`src/rtl/uart_pkg.sv`:
```
// Shared UART definitions: oversampling ratio, baud select type, baud table,
// divisor helper and receiver state encoding. Used by rx_uart and uart_baud_tick.
package uart_pkg;

    localparam int OVERSAMPLE = 16;
    localparam int DIV_W      = 16;

    typedef logic [2:0] baud_sel_t;

    typedef enum logic [2:0] {
        IDLE,
        START,
        DATA,
        PARITY,
        STOP
    } rx_state_t;

    localparam int BAUD_TABLE [8] = '{1200, 2400, 4800, 9600, 19200, 38400, 57600, 115200};

    // Clocks per oversampling tick, rounded to nearest.
    function automatic logic [DIV_W-1:0] div_for(input int clk_hz, input baud_sel_t sel);
        int ticks_hz;
        ticks_hz = BAUD_TABLE[sel] * OVERSAMPLE;
        return DIV_W'((clk_hz + ticks_hz / 2) / ticks_hz);
    endfunction

endpackage

```
`src/rtl/rx_uart_if.sv`:
```
// Receiver-side bundle: serial line and configuration in, byte and status out.
interface rx_uart_if;
    import uart_pkg::*;

    logic       RxIn;
    baud_sel_t  BaudSel;
    logic       ParEn;
    logic       Par;
    logic [7:0] DataOut;
    logic       Valid;
    logic       ParErr;
    logic       FrameErr;
    logic       Busy;

    modport slave  (input  RxIn, BaudSel, ParEn, Par,
                    output DataOut, Valid, ParErr, FrameErr, Busy);
    modport master (output RxIn, BaudSel, ParEn, Par,
                    input  DataOut, Valid, ParErr, FrameErr, Busy);

endinterface

```
`src/rtl/uart_baud_tick.sv`:
```
// Oversampling tick divider: one-clock tick every div clocks; restart realigns
// the phase so the first tick lands div clocks after the restart cycle.
module uart_baud_tick
    import uart_pkg::*;
(
    input  logic             Clock,
    input  logic             Rst,
    input  logic             restart,
    input  logic [DIV_W-1:0] div,
    output logic             tick
);

    logic [DIV_W-1:0] cnt_reg;

    assign tick = !restart && (cnt_reg >= div - DIV_W'(1));

    // Free-running count, cleared on restart and on every tick.
    always_ff @(posedge Clock or negedge Rst) begin
        if (!Rst) begin
            cnt_reg <= '0;
        end else if (restart || tick) begin
            cnt_reg <= '0;
        end else begin
            cnt_reg <= cnt_reg + DIV_W'(1);
        end
    end

endmodule

```
`src/rtl/rx_uart.sv`:
```
// UART receiver: 16x oversampled, 8N1 or 8 data + parity + 1 stop.
// Optional build macro RX_MAJORITY_EN: each bit decision is a 2-of-3 vote of
// three consecutive ticks around the nominal sample, decided one tick later.
module rx_uart
    import uart_pkg::*;
#(
    parameter int CLK_HZ     = 50000000,
    parameter int OVERSAMPLE = 16
)(
    input  logic      Clock,
    input  logic      Rst,
    rx_uart_if.slave  bus
);

    localparam logic [3:0] TC_LAST  = 4'(OVERSAMPLE - 1);
`ifdef RX_MAJORITY_EN
    localparam logic [3:0] START_TC = 4'(OVERSAMPLE / 2);
`else
    localparam logic [3:0] START_TC = 4'(OVERSAMPLE / 2 - 1);
`endif

    logic sync_reg, rxs, rxs_prev;
    logic fall, tick, restart, bit_val;

    rx_state_t        state_reg, state_next;
    logic [3:0]       tc_reg, tc_next;
    logic [2:0]       idx_reg, idx_next;
    logic [7:0]       shift_reg, shift_next;
    baud_sel_t        sel_reg, sel_next;
    logic             par_en_reg, par_en_next;
    logic             par_reg, par_next;
    logic             perr_reg, perr_next;
    logic [7:0]       data_reg, data_next;
    logic             par_err_reg, par_err_next;
    logic             frame_err_reg, frame_err_next;
    logic             valid_reg, valid_next;
    logic [DIV_W-1:0] div_tab [8];

    // Line synchroniser and previous-value flop for edge detection.
    always_ff @(posedge Clock or negedge Rst) begin
        if (!Rst) begin
            sync_reg <= 1'b1;
            rxs      <= 1'b1;
            rxs_prev <= 1'b1;
        end else begin
            sync_reg <= bus.RxIn;
            rxs      <= sync_reg;
            rxs_prev <= rxs;
        end
    end

    assign fall    = rxs_prev && !rxs;
    assign restart = (state_reg == IDLE) && fall;

    // Divisors are elaboration-time constants, selected by the latched rate.
    for (genvar gi = 0; gi < 8; gi++) begin : g_div
        assign div_tab[gi] = div_for(CLK_HZ, baud_sel_t'(gi));
    end

    uart_baud_tick u_tick (
        .Clock   (Clock),
        .Rst     (Rst),
        .restart (restart),
        .div     (div_tab[sel_reg]),
        .tick    (tick)
    );

`ifdef RX_MAJORITY_EN
    logic [1:0] hist_reg;

    // Line value at the two previous ticks, for the vote.
    always_ff @(posedge Clock or negedge Rst) begin
        if (!Rst) begin
            hist_reg <= 2'b11;
        end else if (tick) begin
            hist_reg <= {hist_reg[0], rxs};
        end
    end

    assign bit_val = (hist_reg[1] & hist_reg[0]) | (hist_reg[1] & rxs) | (hist_reg[0] & rxs);
`else
    assign bit_val = rxs;
`endif

    // Next-state and datapath decisions; everything holds unless a tick acts.
    always_comb begin
        state_next     = state_reg;
        tc_next        = tc_reg;
        idx_next       = idx_reg;
        shift_next     = shift_reg;
        sel_next       = sel_reg;
        par_en_next    = par_en_reg;
        par_next       = par_reg;
        perr_next      = perr_reg;
        data_next      = data_reg;
        par_err_next   = par_err_reg;
        frame_err_next = frame_err_reg;
        valid_next     = 1'b0;
        case (state_reg)
            IDLE: begin
                if (fall) begin
                    state_next  = START;
                    tc_next     = '0;
                    idx_next    = '0;
                    perr_next   = 1'b0;
                    sel_next    = bus.BaudSel;
                    par_en_next = bus.ParEn;
                    par_next    = bus.Par;
                end
            end
            START: begin
                if (tick) begin
                    if (tc_reg == START_TC) begin
                        tc_next    = '0;
                        state_next = bit_val ? IDLE : DATA;
                    end else begin
                        tc_next = tc_reg + 4'd1;
                    end
                end
            end
            DATA: begin
                if (tick) begin
                    if (tc_reg == TC_LAST) begin
                        tc_next    = '0;
                        shift_next = {bit_val, shift_reg[7:1]};
                        idx_next   = idx_reg + 3'd1;
                        if (idx_reg == 3'd7) begin
                            state_next = par_en_reg ? PARITY : STOP;
                        end
                    end else begin
                        tc_next = tc_reg + 4'd1;
                    end
                end
            end
            PARITY: begin
                if (tick) begin
                    if (tc_reg == TC_LAST) begin
                        tc_next    = '0;
                        perr_next  = ((^shift_reg) ^ bit_val) != par_reg;
                        state_next = STOP;
                    end else begin
                        tc_next = tc_reg + 4'd1;
                    end
                end
            end
            STOP: begin
                if (tick) begin
                    if (tc_reg == TC_LAST) begin
                        tc_next        = '0;
                        data_next      = shift_reg;
                        par_err_next   = perr_reg;
                        frame_err_next = !bit_val;
                        valid_next     = 1'b1;
                        state_next     = IDLE;
                    end else begin
                        tc_next = tc_reg + 4'd1;
                    end
                end
            end
            default: state_next = IDLE;
        endcase
    end

    // State, counters, latched configuration and output registers.
    always_ff @(posedge Clock or negedge Rst) begin
        if (!Rst) begin
            state_reg     <= IDLE;
            tc_reg        <= '0;
            idx_reg       <= '0;
            shift_reg     <= '0;
            sel_reg       <= '0;
            par_en_reg    <= 1'b0;
            par_reg       <= 1'b0;
            perr_reg      <= 1'b0;
            data_reg      <= '0;
            par_err_reg   <= 1'b0;
            frame_err_reg <= 1'b0;
            valid_reg     <= 1'b0;
        end else begin
            state_reg     <= state_next;
            tc_reg        <= tc_next;
            idx_reg       <= idx_next;
            shift_reg     <= shift_next;
            sel_reg       <= sel_next;
            par_en_reg    <= par_en_next;
            par_reg       <= par_next;
            perr_reg      <= perr_next;
            data_reg      <= data_next;
            par_err_reg   <= par_err_next;
            frame_err_reg <= frame_err_next;
            valid_reg     <= valid_next;
        end
    end

    assign bus.DataOut  = data_reg;
    assign bus.Valid    = valid_reg;
    assign bus.ParErr   = par_err_reg;
    assign bus.FrameErr = frame_err_reg;
    assign bus.Busy     = (state_reg != IDLE);

endmodule

```
`src/flat_wrapper.sv`:
```
// flat-port wrapper written by rule: the top's interface ports become plain ports
module rx_uart_flat import uart_pkg::*;
#(
    parameter int CLK_HZ     = 50000000,
    parameter int OVERSAMPLE = 16
)
  (Clock, Rst, bus_RxIn, bus_BaudSel, bus_ParEn, bus_Par, bus_DataOut, bus_Valid, bus_ParErr, bus_FrameErr, bus_Busy);
  rx_uart_if bus_i ();
  input  logic Clock;
  input  logic Rst;
  input wire logic [$bits(bus_i.RxIn)-1:0] bus_RxIn;
  input wire logic [$bits(bus_i.BaudSel)-1:0] bus_BaudSel;
  input wire logic [$bits(bus_i.ParEn)-1:0] bus_ParEn;
  input wire logic [$bits(bus_i.Par)-1:0] bus_Par;
  output wire logic [$bits(bus_i.DataOut)-1:0] bus_DataOut;
  output wire logic [$bits(bus_i.Valid)-1:0] bus_Valid;
  output wire logic [$bits(bus_i.ParErr)-1:0] bus_ParErr;
  output wire logic [$bits(bus_i.FrameErr)-1:0] bus_FrameErr;
  output wire logic [$bits(bus_i.Busy)-1:0] bus_Busy;
  assign bus_i.RxIn = bus_RxIn;
  assign bus_i.BaudSel = bus_BaudSel;
  assign bus_i.ParEn = bus_ParEn;
  assign bus_i.Par = bus_Par;
  assign bus_DataOut = bus_i.DataOut;
  assign bus_Valid = bus_i.Valid;
  assign bus_ParErr = bus_i.ParErr;
  assign bus_FrameErr = bus_i.FrameErr;
  assign bus_Busy = bus_i.Busy;
  rx_uart #(.CLK_HZ(CLK_HZ), .OVERSAMPLE(OVERSAMPLE)) u_core (.Clock(Clock), .Rst(Rst), .bus(bus_i));
endmodule
```
`config.mk`:
```
export PLATFORM = ihp-sg13g2
export DESIGN_NAME = rx_uart_flat
export DESIGN_NICKNAME = d
export VERILOG_FILES = /design/src/rtl/uart_pkg.sv /design/src/rtl/rx_uart_if.sv /design/src/rtl/uart_baud_tick.sv /design/src/rtl/rx_uart.sv /design/src/flat_wrapper.sv
export SDC_FILE = /design/constraint.sdc
export NUM_CORES = 1
export LEC_CHECK = 0
export BUFFER_PORTS_ARGS = -buffer_cell sg13g2_buf_4
export CAP_MARGIN = 40
export CORE_ASPECT_RATIO = 0.5
export CORE_MARGIN = 17
export CORE_UTILIZATION = 31
export DETAILED_ROUTE_END_ITERATION = 8
export GPL_TIMING_DRIVEN = 0
export PLACE_DENSITY = 0.48
export SLEW_MARGIN = 0
export SYNTH_ARGS = -nofsm -noshare
export SYNTH_HDL_FRONTEND = slang
export SYNTH_SLANG_ARGS = --single-unit
```
`constraint.sdc`:
```
create_clock -name Clock -period 2.4 [get_ports Clock]
set_clock_uncertainty 0.2 [all_clocks]
set_input_delay 0.24 -clock Clock [delete_from_list [all_inputs] [get_ports Clock]]
set_output_delay 0.24 -clock Clock [all_outputs]
set_load 0.1 [all_outputs]
```
==> metrics.yaml, run 1 <==
status:
  outcome: "finished clean"
place:
  place_hpwl_um: 6506
  io_buffer_count: 19
  finalWeightedCongestion: 0.4355
route:
  drc_errors: 0
  metal2_length_um: 4713
  avgViaCountPerCell: 6.367
  ant_nets: 0
  wl_per_cell_um: 25.38
  vias: 2152
  wl_um: 8580
  metal4_length_um: 220
  wl_metal3_um: 3614
  drtPass1Iterations: 4
  drt_iter0_markers: 96
timing:
  hold_slack_ps: 19.26
  slew-limit-headroom_pct: 87.54
  period_needed_ps: 2229
  drv_fanout: 0
  finalSetupViolations: 0
  hold_viol_final: 0
  period_share_pct: 92.86
  tightest_slew_ps: 312.4
  fmax_mhz: 448.7
  grt_setup_unrepaired: "no"
  drv_slew: 0
floorplan:
  io_pins: 20
  dieArea_um2: 26470
  die_x_um: 213.7
  coreArea_um2: 15570
  rows: 23
  start_util_pct: 32.16
  num_tap_cells: 0
  die_h_um: 123.9
finish:
  final_nets: 342
  syn_to_final_growth_pct: 14.43
  num_antenna_cells: 0
  nFillCells: 976
  drive_gt1_share_pct: 15.38
  largest_reg_flops: 12
cts:
  cts_made_buffers: 9
  cts_root_buffer: "buf_8"
  htreeDepth: 3
  clkTransAtPathRegs_ps: 30
  cts_tree: "built"
  clock_sinks: 50
  clock_path_buffers: 2
  clk_latency_ps: 180
setup_path:
  required_ps: 2260
  r2r_setup_slack_ps: 170
  cp_max_fo: 8
  critPathKind: "reg -> reg"
  end_kind: "flip-flop"
  crit_chain: "buf_16 -> buf_2 -> buf_16 -> buf_2 -> a21o_1 -> nor4_1 -> a221oi_1 -> or3_1 -> a21oi_2 -> and3_2 -> buf_8 -> buf_2 -> mux2_1"
  cp_top_family: "buffers and inverters"
  critPathSlowestCell: "dfrbpq_1"
  cp_common_cell: "buf_2"
  worst-path-buf-inv: 6
  critPathArrivalTime_ps: 2090
  cpPeakStageDelay_ps: 200
  cp-start-kind: "flip-flop"
grt:
  grt_pass1_wl_um: 14020
  antenna_found_initial: 0
  track_usage_pct: 4.584
  grt_overflow: 0
  grt_max_degree: 9
  grt_pass1_vias: 2196
synthesis:
  avgSynthCellArea_um2: 17.81
  synth_nets: 289
  synthTopCellsByArea: "dfrbpq_1, mux2_1, nor2_1"
  ys.flop_type: "dfrbpq_1"
  synth_most_common_cell: "dfrbpq_1"
  synth_seq_cells: 50
  synthDistinctLibCells: 35
  synth_commonest_cells: "dfrbpq_1, nor2_1, o21ai_1"
  synth_top_area_share_pct: 48.93
  synth_top_cell_by_area: "dfrbpq_1"
  syn-cell-area_um2: 5006
  synth_cells: 281
  yosysWarnings: 1
  ys_seq_area_share_pct: 48.93
job:
  drv_cap: 0
power_and_ir_drop:
  powerDensity_nw_per_um2: 470.5
  p_leak_nw: 649.2
  peakVddDrop_mv: 5.772
  fin_total_pwr_mw: 2.695
hold_path:
  hp-class: "in -> reg"
-- where the power goes --
| part | switching (mW) | internal [mW] | total (mW) |
|---|---|---|---|
| Clock | 0.224 | 0.284 | 0.508 |
| Combinational | 0.413 | 0.389 | 0.801 |
| Sequential | 0.0911 | 1.29 | 1.39 |
-- layout make-up --
| cell class | instances | area, um2 | share of cell area (%) |
|---|---|---|---|
| multi-input combinational | 208 | 2253 | 39.34 |
| clock inverter | 6 | 32.66 | 0.5702 |
| sequential | 50 | 2449 | 42.76 |
| timing repair buffer | 42 | 468.1 | 8.172 |
| clock buffer | 9 | 212.3 | 3.706 |
| buffer | 11 | 239.5 | 4.181 |
| inverter | 12 | 72.58 | 1.267 |
-- layout by cell type (no fill, tap or decap), types with 6 or more instances in the layout --
cell type	n
buf_1	18
xnor2_1	16
nand2b_1	7
buf_8	13
nand3_1	8
inv_1	16
buf_2	6
nor3_1	10
mux2_1	23
dfrbpq_1	50
buf_4	21
nor2_1	37
a21oi_1	9
a22oi_1	6
nand2_1	16
nor2b_1	9
o21ai_1	24
-- metal layers --
metal   share of wire [%]  GRT usage [%]  up-vias
Metal5               0.36              0        -
Metal4                2.6        0.04997        6
Metal2                 55          11.76      967
Metal3                 42          7.037       59
Metal1                  -              -     1120
-- worst paths after layout --
check,cells past startpoint,startpoint,end
worst max-delay path,13,u_core.sel_reg[0],u_core.bus.ParErr
worst min-delay path,3,bus_BaudSel[0],u_core.sel_reg[0]
worst max register to register,13,u_core.sel_reg[0],u_core.bus.ParErr
worst min register to register,0,u_core.bit_val,u_core.rxs_prev
max in group asynchronous,4,Rst,u_core.bus.DataOut[2]
min in group asynchronous,2,Rst,u_core.u_tick.cnt_reg[2]
-- metrics by stage --
stage | cells | worst slack, ps | setup TNS, ps | util [%] | instance area (um2)
6_report | 338 | 171.4 | 0 | 36.80 | 5728
3_5_place_dp | 319 | -171.0 | -2226 | 34.82 | 5420
2_1_floorplan | 281 | 665.4 | 0 | - | 5006
4_1_cts | 337 | 38.69 | 0 | 36.67 | 5708
5_1_grt | 338 | 9.833 | 0 | 36.80 | 5728
3_3_place_gp | 300 | 407.5 | 0 | 33.93 | 5282
-- cells by family after synthesis --
kind of cell    synth area share [%]
simple gates                   19.97
xor+xnor                       6.089
buf+inv                        6.234
flops                          48.93
compound gates                 9.637
mux                            9.134
-- repair_timing --
item	in CTS	in global routing
hold buffers	2	0
endpoints found under the setup margin	20	23
resized for setup	2	4
setup buffers	1	1
pin swaps	1	1
endpoints found under the hold margin	2	0
-- worst min-delay path: stages --
cell,delay (ps)
buf_4,60
nand2_1,30
o21ai_1,40
Power figures use the tool's default switching activity.
==> run 2, diff against run 1 <==
--- a/config.mk
+++ b/config.mk
@@ -8,7 +8,6 @@
 export BUFFER_PORTS_ARGS = -buffer_cell sg13g2_buf_4
 export CAP_MARGIN = 40
 export CORE_ASPECT_RATIO = 0.5
-export CORE_MARGIN = 17
 export CORE_UTILIZATION = 31
 export DETAILED_ROUTE_END_ITERATION = 8
 export GPL_TIMING_DRIVEN = 0
==> metrics.yaml, run 2 (same netlist as run 1, synthesis figures left out) <==
floorplan:
  dieArea_um2: 26810  # was 26470 um2
  coreArea_um2: 15570  # unchanged
  start_util_pct: 32.16  # unchanged
  num_tap_cells: 0  # unchanged
  die_h_um: 124.9  # was 123.9 um
  rows: 23  # unchanged
  io_pins: 20  # unchanged
  die_x_um: 214.7  # was 213.7 um
finish:
  stdcell_area_um2: 5743  # was 5728 um2
  final_cell_count_no_fill: 340  # was 338
  final_core_util_pct: 36.89  # was 36.80%
  largest_reg_flops: 12  # unchanged
  final_nets: 344  # was 342
  final_cell_mix: "dfrbpq_1, nor2_1, o21ai_1, mux2_1, buf_4"  # unchanged
  num_antenna_cells: 0  # unchanged
  final_common_cell: "dfrbpq_1"  # unchanged
  drive_gt1_share_pct: 15.29  # was 15.38%
  syn_to_final_growth_pct: 14.72  # was 14.43%
grt:
  grt_pass1_vias: 2188  # was 2196
  grt_pass1_wl_um: 14160  # was 14020 um
  grtUsagemetal4_pct: 0  # was 0.04997%
  global_route.usage.metal3_pct: 7.232  # was 7.037%
  grt_max_degree: 9  # unchanged
  globalRoutemetal2Util_pct: 11.89  # was 11.76%
  busiest_layer: "Metal2"  # unchanged
  antenna_found_initial: 0  # unchanged
  track_usage_pct: 4.660  # was 4.584%
  grt_overflow: 0  # unchanged
setup_path:
  worstSetupPathDepth: 13  # unchanged
  critPathKind: "reg -> reg"  # unchanged
  rr_worst_depth: 13  # unchanged
  worst-path-buf-inv: 6  # unchanged
  end_kind: "flip-flop"  # unchanged
  cp_max_fo: 8  # unchanged
  r2r_setup_slack_ps: 130  # was 170 ps
  r2r-start: "u_core.sel_reg[0]"  # unchanged
  cpPeakStageDelay_ps: 220  # was 200 ps
  r2r-end: "u_core.bus.DataOut[7]"  # was u_core.bus.ParErr
  cp_top_family: "buffers and inverters"  # unchanged
  cp_common_cell: "buf_2"  # unchanged
  critPathArrivalTime_ps: 2120  # was 2090 ps
  crit_chain: "buf_16 -> buf_2 -> buf_16 -> buf_2 -> nor2_1 -> a22oi_1 -> nand3_1 -> or3_1 -> a21oi_2 -> and3_2 -> buf_8 -> buf_2 -> mux2_1"  # was buf_16 -> buf_2 -> buf_16 -> buf_2 -> a21o_1 -> nor4_1 -> a221oi_1 -> or3_1 -> a21oi_2 -> and3_2 -> buf_8 -> buf_2 -> mux2_1
  cp-start-kind: "flip-flop"  # unchanged
  critPathSlowestCell: "or3_1"  # was dfrbpq_1
  required_ps: 2260  # about the same
power_and_ir_drop:
  fin_total_pwr_mw: 2.690  # was 2.695 mW
  peakVddDrop_mv: 4.550  # was 5.772 mV
  powerDensity_nw_per_um2: 468.5  # was 470.5 nW/um2
  p_leak_nw: 644.2  # was 649.2 nW
hold_path:
  hp-class: "in -> reg"  # unchanged
  min_to: "u_core.sel_reg[2]"  # was u_core.sel_reg[0]
  hp-start: "bus_BaudSel[2]"  # was bus_BaudSel[0]
  whs_path_depth: 3  # unchanged
route:
  wl_per_cell_um: 25.76  # was 25.38 um
  drtPass1Iterations: 4  # unchanged
  wl_metal3_um: 3782  # was 3614 um
  ant_nets: 0  # unchanged
  metal2_length_um: 4758  # was 4713 um
  vias: 2164  # was 2152
  drt_iter0_markers: 114  # was 96
  wl_um: 8759  # was 8580 um
  metal4_length_um: 218  # was 220 um
  avgViaCountPerCell: 6.365  # was 6.367
  drc_errors: 0  # unchanged
timing:
  period_share_pct: 94.43  # was 92.86%
  hold_slack_ps: 21.29  # was 19.26 ps
  fmax_mhz: 441.2  # was 448.7 MHz
  finalSetupViolations: 0  # unchanged
  hold_viol_final: 0  # unchanged
  tightest_slew_ps: 336.7  # was 312.4 ps
  drv_fanout: 0  # unchanged
  slew-limit-headroom_pct: 86.57  # was 87.54%
  drv_slew: 0  # unchanged
  finalSetupTns_ps: 0  # unchanged
  postLayoutSetupSlackWorst_ps: 133.6  # was 171.4 ps
  period_needed_ps: 2266  # was 2229 ps
cts:
  clock_sinks: 50  # unchanged
  htreeDepth: 3  # unchanged
  cts_made_buffers: 9  # unchanged
  clk_latency_ps: 180  # about the same
  clkTransAtPathRegs_ps: 30  # about the same
  cts_root_buffer: "buf_8"  # unchanged
  clock_path_buffers: 2  # unchanged
  cts_tree: "built"  # unchanged
place:
  place_hpwl_um: 6518  # was 6506 um
  place_ws_ps: -201.1  # was -171.0 ps
  finalWeightedCongestion: 0.4355  # unchanged
  io_buffer_count: 19  # unchanged
  dp_cells: 319  # unchanged
  place_area_um2: 5420  # unchanged
status:
  outcome: "finished clean"  # unchanged
job:
  drv_cap: 0  # unchanged
## run 2: cell types whose count changed in the layout (fill, tap and decap cells not counted), sizes merged
cell and delta:
buf +2
## run 2: routing by layer
| metal | vias up | share of wire (%) |
|---|---|---|
| Metal1 | 1124 | - |
| Metal2 | 998 | 54 |
| Metal3 | 42 | 43 |
| Metal4 | 0 | 2.5 |
| Metal5 | - | 0 |
## run 2: repair_timing
item | in CTS | in global routing
hold buffers | 2 | 0
endpoints found under the setup margin | 23 | 23
pin swaps | 1 | 1
hold endpoints to repair | 2 | 0
resized for setup | 2 | 4
setup buffers | 1 | 3
## run 2: cell type report
type	instances	area, um2
Fill cell	996	9823
Sequential cell	50	2449
Multi-Input combinational cell	208	2253
Timing Repair Buffer	44	482.6
Buffer	11	239.5
Clock buffer	9	212.3
Inverter	12	72.58
Clock inverter	6	32.66
## run 2: report_power, final
group	switching (mW)	internal, mW
clock	0.214	0.284
combinational	0.416	0.389
sequential	0.0929	1.30
## run 2: worst reg2reg max path, delay by kind of cell, from the launching register on
family          cells  stage delay (ps)
compound gates      2              230
buf+inv             6              670
flops               1              210
mux                 1              190
simple gates        4              640
## run 2: worst max-delay path by stage
stage | slack (ps) | from | end
finish | 130 | u_core.sel_reg[0] | u_core.bus.DataOut[7]
global route | -5 | u_core.sel_reg[0] | u_core.bus.DataOut[7]
CTS | 50 | u_core.sel_reg[0] | u_core.bus.DataOut[7]
detailed placement | -200 | u_core.sel_reg[0] | u_core.shift_reg[1]
global placement | 420 | u_core.sel_reg[0] | u_core.shift_reg[1]
floorplan | 670 | u_core.state_reg[0] | u_core.par_en_reg
==> run 3, diff against run 2 <==
--- a/config.mk
+++ b/config.mk
@@ -12,6 +12,7 @@
 export DETAILED_ROUTE_END_ITERATION = 8
 export GPL_TIMING_DRIVEN = 0
 export PLACE_DENSITY = 0.48
+export SETUP_SLACK_MARGIN = 0.2
 export SLEW_MARGIN = 0
 export SYNTH_ARGS = -nofsm -noshare
 export SYNTH_HDL_FRONTEND = slang
==> metrics.yaml, run 3 (same netlist as run 1, synthesis figures left out) <==
status:
  outcome: "finished clean"  # unchanged
cts:
  clk_latency_ps: 180  # about the same
  cts_made_buffers: 9  # unchanged
  cts_tree: "built"  # unchanged
  clkTransAtPathRegs_ps: 30  # about the same
  htreeDepth: 3  # unchanged
  cts_root_buffer: "buf_8"  # unchanged
  clock_path_buffers: 2  # unchanged
  clock_sinks: 50  # unchanged
timing:
  slew-limit-headroom_pct: 86.64  # was 86.57%
  grt_setup_unrepaired: "no"
  period_share_pct: 85.67  # was 94.43%
  finalSetupViolations: 0  # unchanged
  drv_slew: 0  # unchanged
  fmax_mhz: 486.4  # was 441.2 MHz
  drv_fanout: 0  # unchanged
  period_needed_ps: 2056  # was 2266 ps
  postLayoutSetupSlackWorst_ps: 344.0  # was 133.6 ps
  hold_viol_final: 0  # unchanged
  tightest_slew_ps: 334.9  # was 336.7 ps
route:
  drtPass1Iterations: 4  # unchanged
  avgViaCountPerCell: 6.289  # was 6.365
  metal2_length_um: 4798  # was 4758 um
  wl_metal3_um: 3814  # was 3782 um
  drc_errors: 0  # unchanged
  wl_um: 8794  # was 8759 um
  drt_iter0_markers: 99  # was 114
  ant_nets: 0  # unchanged
  wl_per_cell_um: 25.64  # was 25.76 um
  vias: 2157  # was 2164
  metal4_length_um: 181  # was 218 um
power_and_ir_drop:
  p_leak_nw: 641.1  # was 644.2 nW
  peakVddDrop_mv: 2.849  # was 4.550 mV
  powerDensity_nw_per_um2: 470.4  # was 468.5 nW/um2
finish:
  num_antenna_cells: 0  # unchanged
  drive_gt1_share_pct: 16.91  # was 15.29%
  largest_reg_flops: 12  # unchanged
  stdcell_area_um2: 5813  # was 5743 um2
  syn_to_final_growth_pct: 16.13  # was 14.72%
  final_cell_mix: "dfrbpq_1, nor2_1, buf_4, o21ai_1, mux2_1"  # was dfrbpq_1, nor2_1, o21ai_1, mux2_1, buf_4
  final_cell_count_no_fill: 343  # was 340
  final_nets: 347  # was 344
  final_common_cell: "dfrbpq_1"  # unchanged
floorplan:
  num_tap_cells: 0  # unchanged
  rows: 23  # unchanged
  die_h_um: 124.9  # unchanged
  start_util_pct: 32.16  # unchanged
  coreArea_um2: 15570  # unchanged
  io_pins: 20  # unchanged
  dieArea_um2: 26810  # unchanged
  die_x_um: 214.7  # unchanged
grt:
  grt_max_degree: 9  # unchanged
  grt_overflow: 0  # unchanged
  grt_pass1_wl_um: 14180  # was 14160 um
  grt_pass1_vias: 2193  # was 2188
  track_usage_pct: 4.671  # was 4.660%
  antenna_found_initial: 0  # unchanged
setup_path:
  r2r-start: "u_core.sel_reg[0]"  # unchanged
  critPathArrivalTime_ps: 1920  # was 2120 ps
  end_kind: "flip-flop"  # unchanged
  required_ps: 2260  # about the same
  r2r_setup_slack_ps: 340  # was 130 ps
  r2r-end: "u_core.bus.DataOut[7]"  # unchanged
  cp-start-kind: "flip-flop"  # unchanged
  rr_worst_depth: 13  # unchanged
  cp_max_fo: 8  # unchanged
  critPathKind: "reg -> reg"  # unchanged
hold_path:
  hp-start: "bus_BaudSel[2]"  # unchanged
  min_to: "u_core.sel_reg[2]"  # unchanged
  whs_path_depth: 3  # unchanged
  hp-class: "in -> reg"  # unchanged
job:
  drv_cap: 0  # unchanged
place:
  place_hpwl_um: 6518  # unchanged
  finalWeightedCongestion: 0.4355  # unchanged
  dp_cells: 319  # unchanged
  place_ws_ps: -201.1  # unchanged
  io_buffer_count: 19  # unchanged
  place_area_um2: 5420  # unchanged
==> run 3: what timing repair did <==
| item | CTS | global route |
|---|---|---|
| pin swaps | 4 | 9 |
| hold buffers | 2 | 0 |
| hold endpoints to repair | 2 | 0 |
| cloned | 0 | 0 |
| resized for setup | 7 | 10 |
| setup endpoints to repair | 32 | 23 |
| setup buffers | 3 | 4 |
==> run 3: where the power goes <==
group | internal, mW | switching [mW] | total (mW)
clock network | 0.284 | 0.216 | 0.500
registers | 1.30 | 0.0911 | 1.39
logic | 0.421 | 0.427 | 0.847
total | 2.00 | 0.733 | 2.73
==> run 3: final cells by class <==
class	instances	area [um2]
Fill cell	992	9752
Sequential cell	50	2451
Multi-Input combinational cell	208	2268
Timing Repair Buffer	47	537.1
Buffer	11	239.5
Clock buffer	9	212.3
Inverter	12	72.58
Clock inverter	6	32.66
==> run 3: critical path, stage by stage (launching register included) <==
cell      delay (ps)
dfrbpq_2         200
buf_16            80
buf_4            100
buf_16            80
buf_4             90
a21o_1           120
nor4_2           120
a221oi_1         120
or3_1            190
a21oi_2          100
and3_2           170
buf_8             80
buf_4            110
mux2_1           170
==> run 3: metal layers <==
metal / vias up / part of all wire, % / global-route usage, %
Metal2: 985 / 55 / 11.94
Metal3: 44 / 43 / 7.232
Metal1: 1128 / - / -
Metal5: - / 0 / 0
Metal4: 0 / 2.1 / 0
==> run 3: worst max-delay path by stage <==
stage | start | to | slack, ps | cells past startpoint
CTS | u_core.sel_reg[2] | u_core.bus.DataOut[7] | 220 | 12
global route | u_core.sel_reg[1] | u_core.bus.DataOut[7] | 200 | 12
finish | u_core.sel_reg[0] | u_core.bus.DataOut[7] | 340 | 13
global placement | u_core.sel_reg[0] | u_core.shift_reg[1] | 420 | 9
detailed placement | u_core.sel_reg[0] | u_core.shift_reg[1] | -200 | 13
floorplan | u_core.state_reg[0] | u_core.par_en_reg | 670 | 6
==> run 3: stage by stage <==
step	hold WS, ps	utilization [%]	power (mW)	setup TNS [ps]
6_report	19.78	37.35	2.735	0
3_5_place_dp	-15.78	34.82	2.187	-2548
5_1_grt	16.58	37.35	2.883	0
2_1_floorplan	-16.42	-	1.988	0
4_1_cts	10.51	36.88	2.708	0
3_3_place_gp	-15.77	33.93	2.131	0
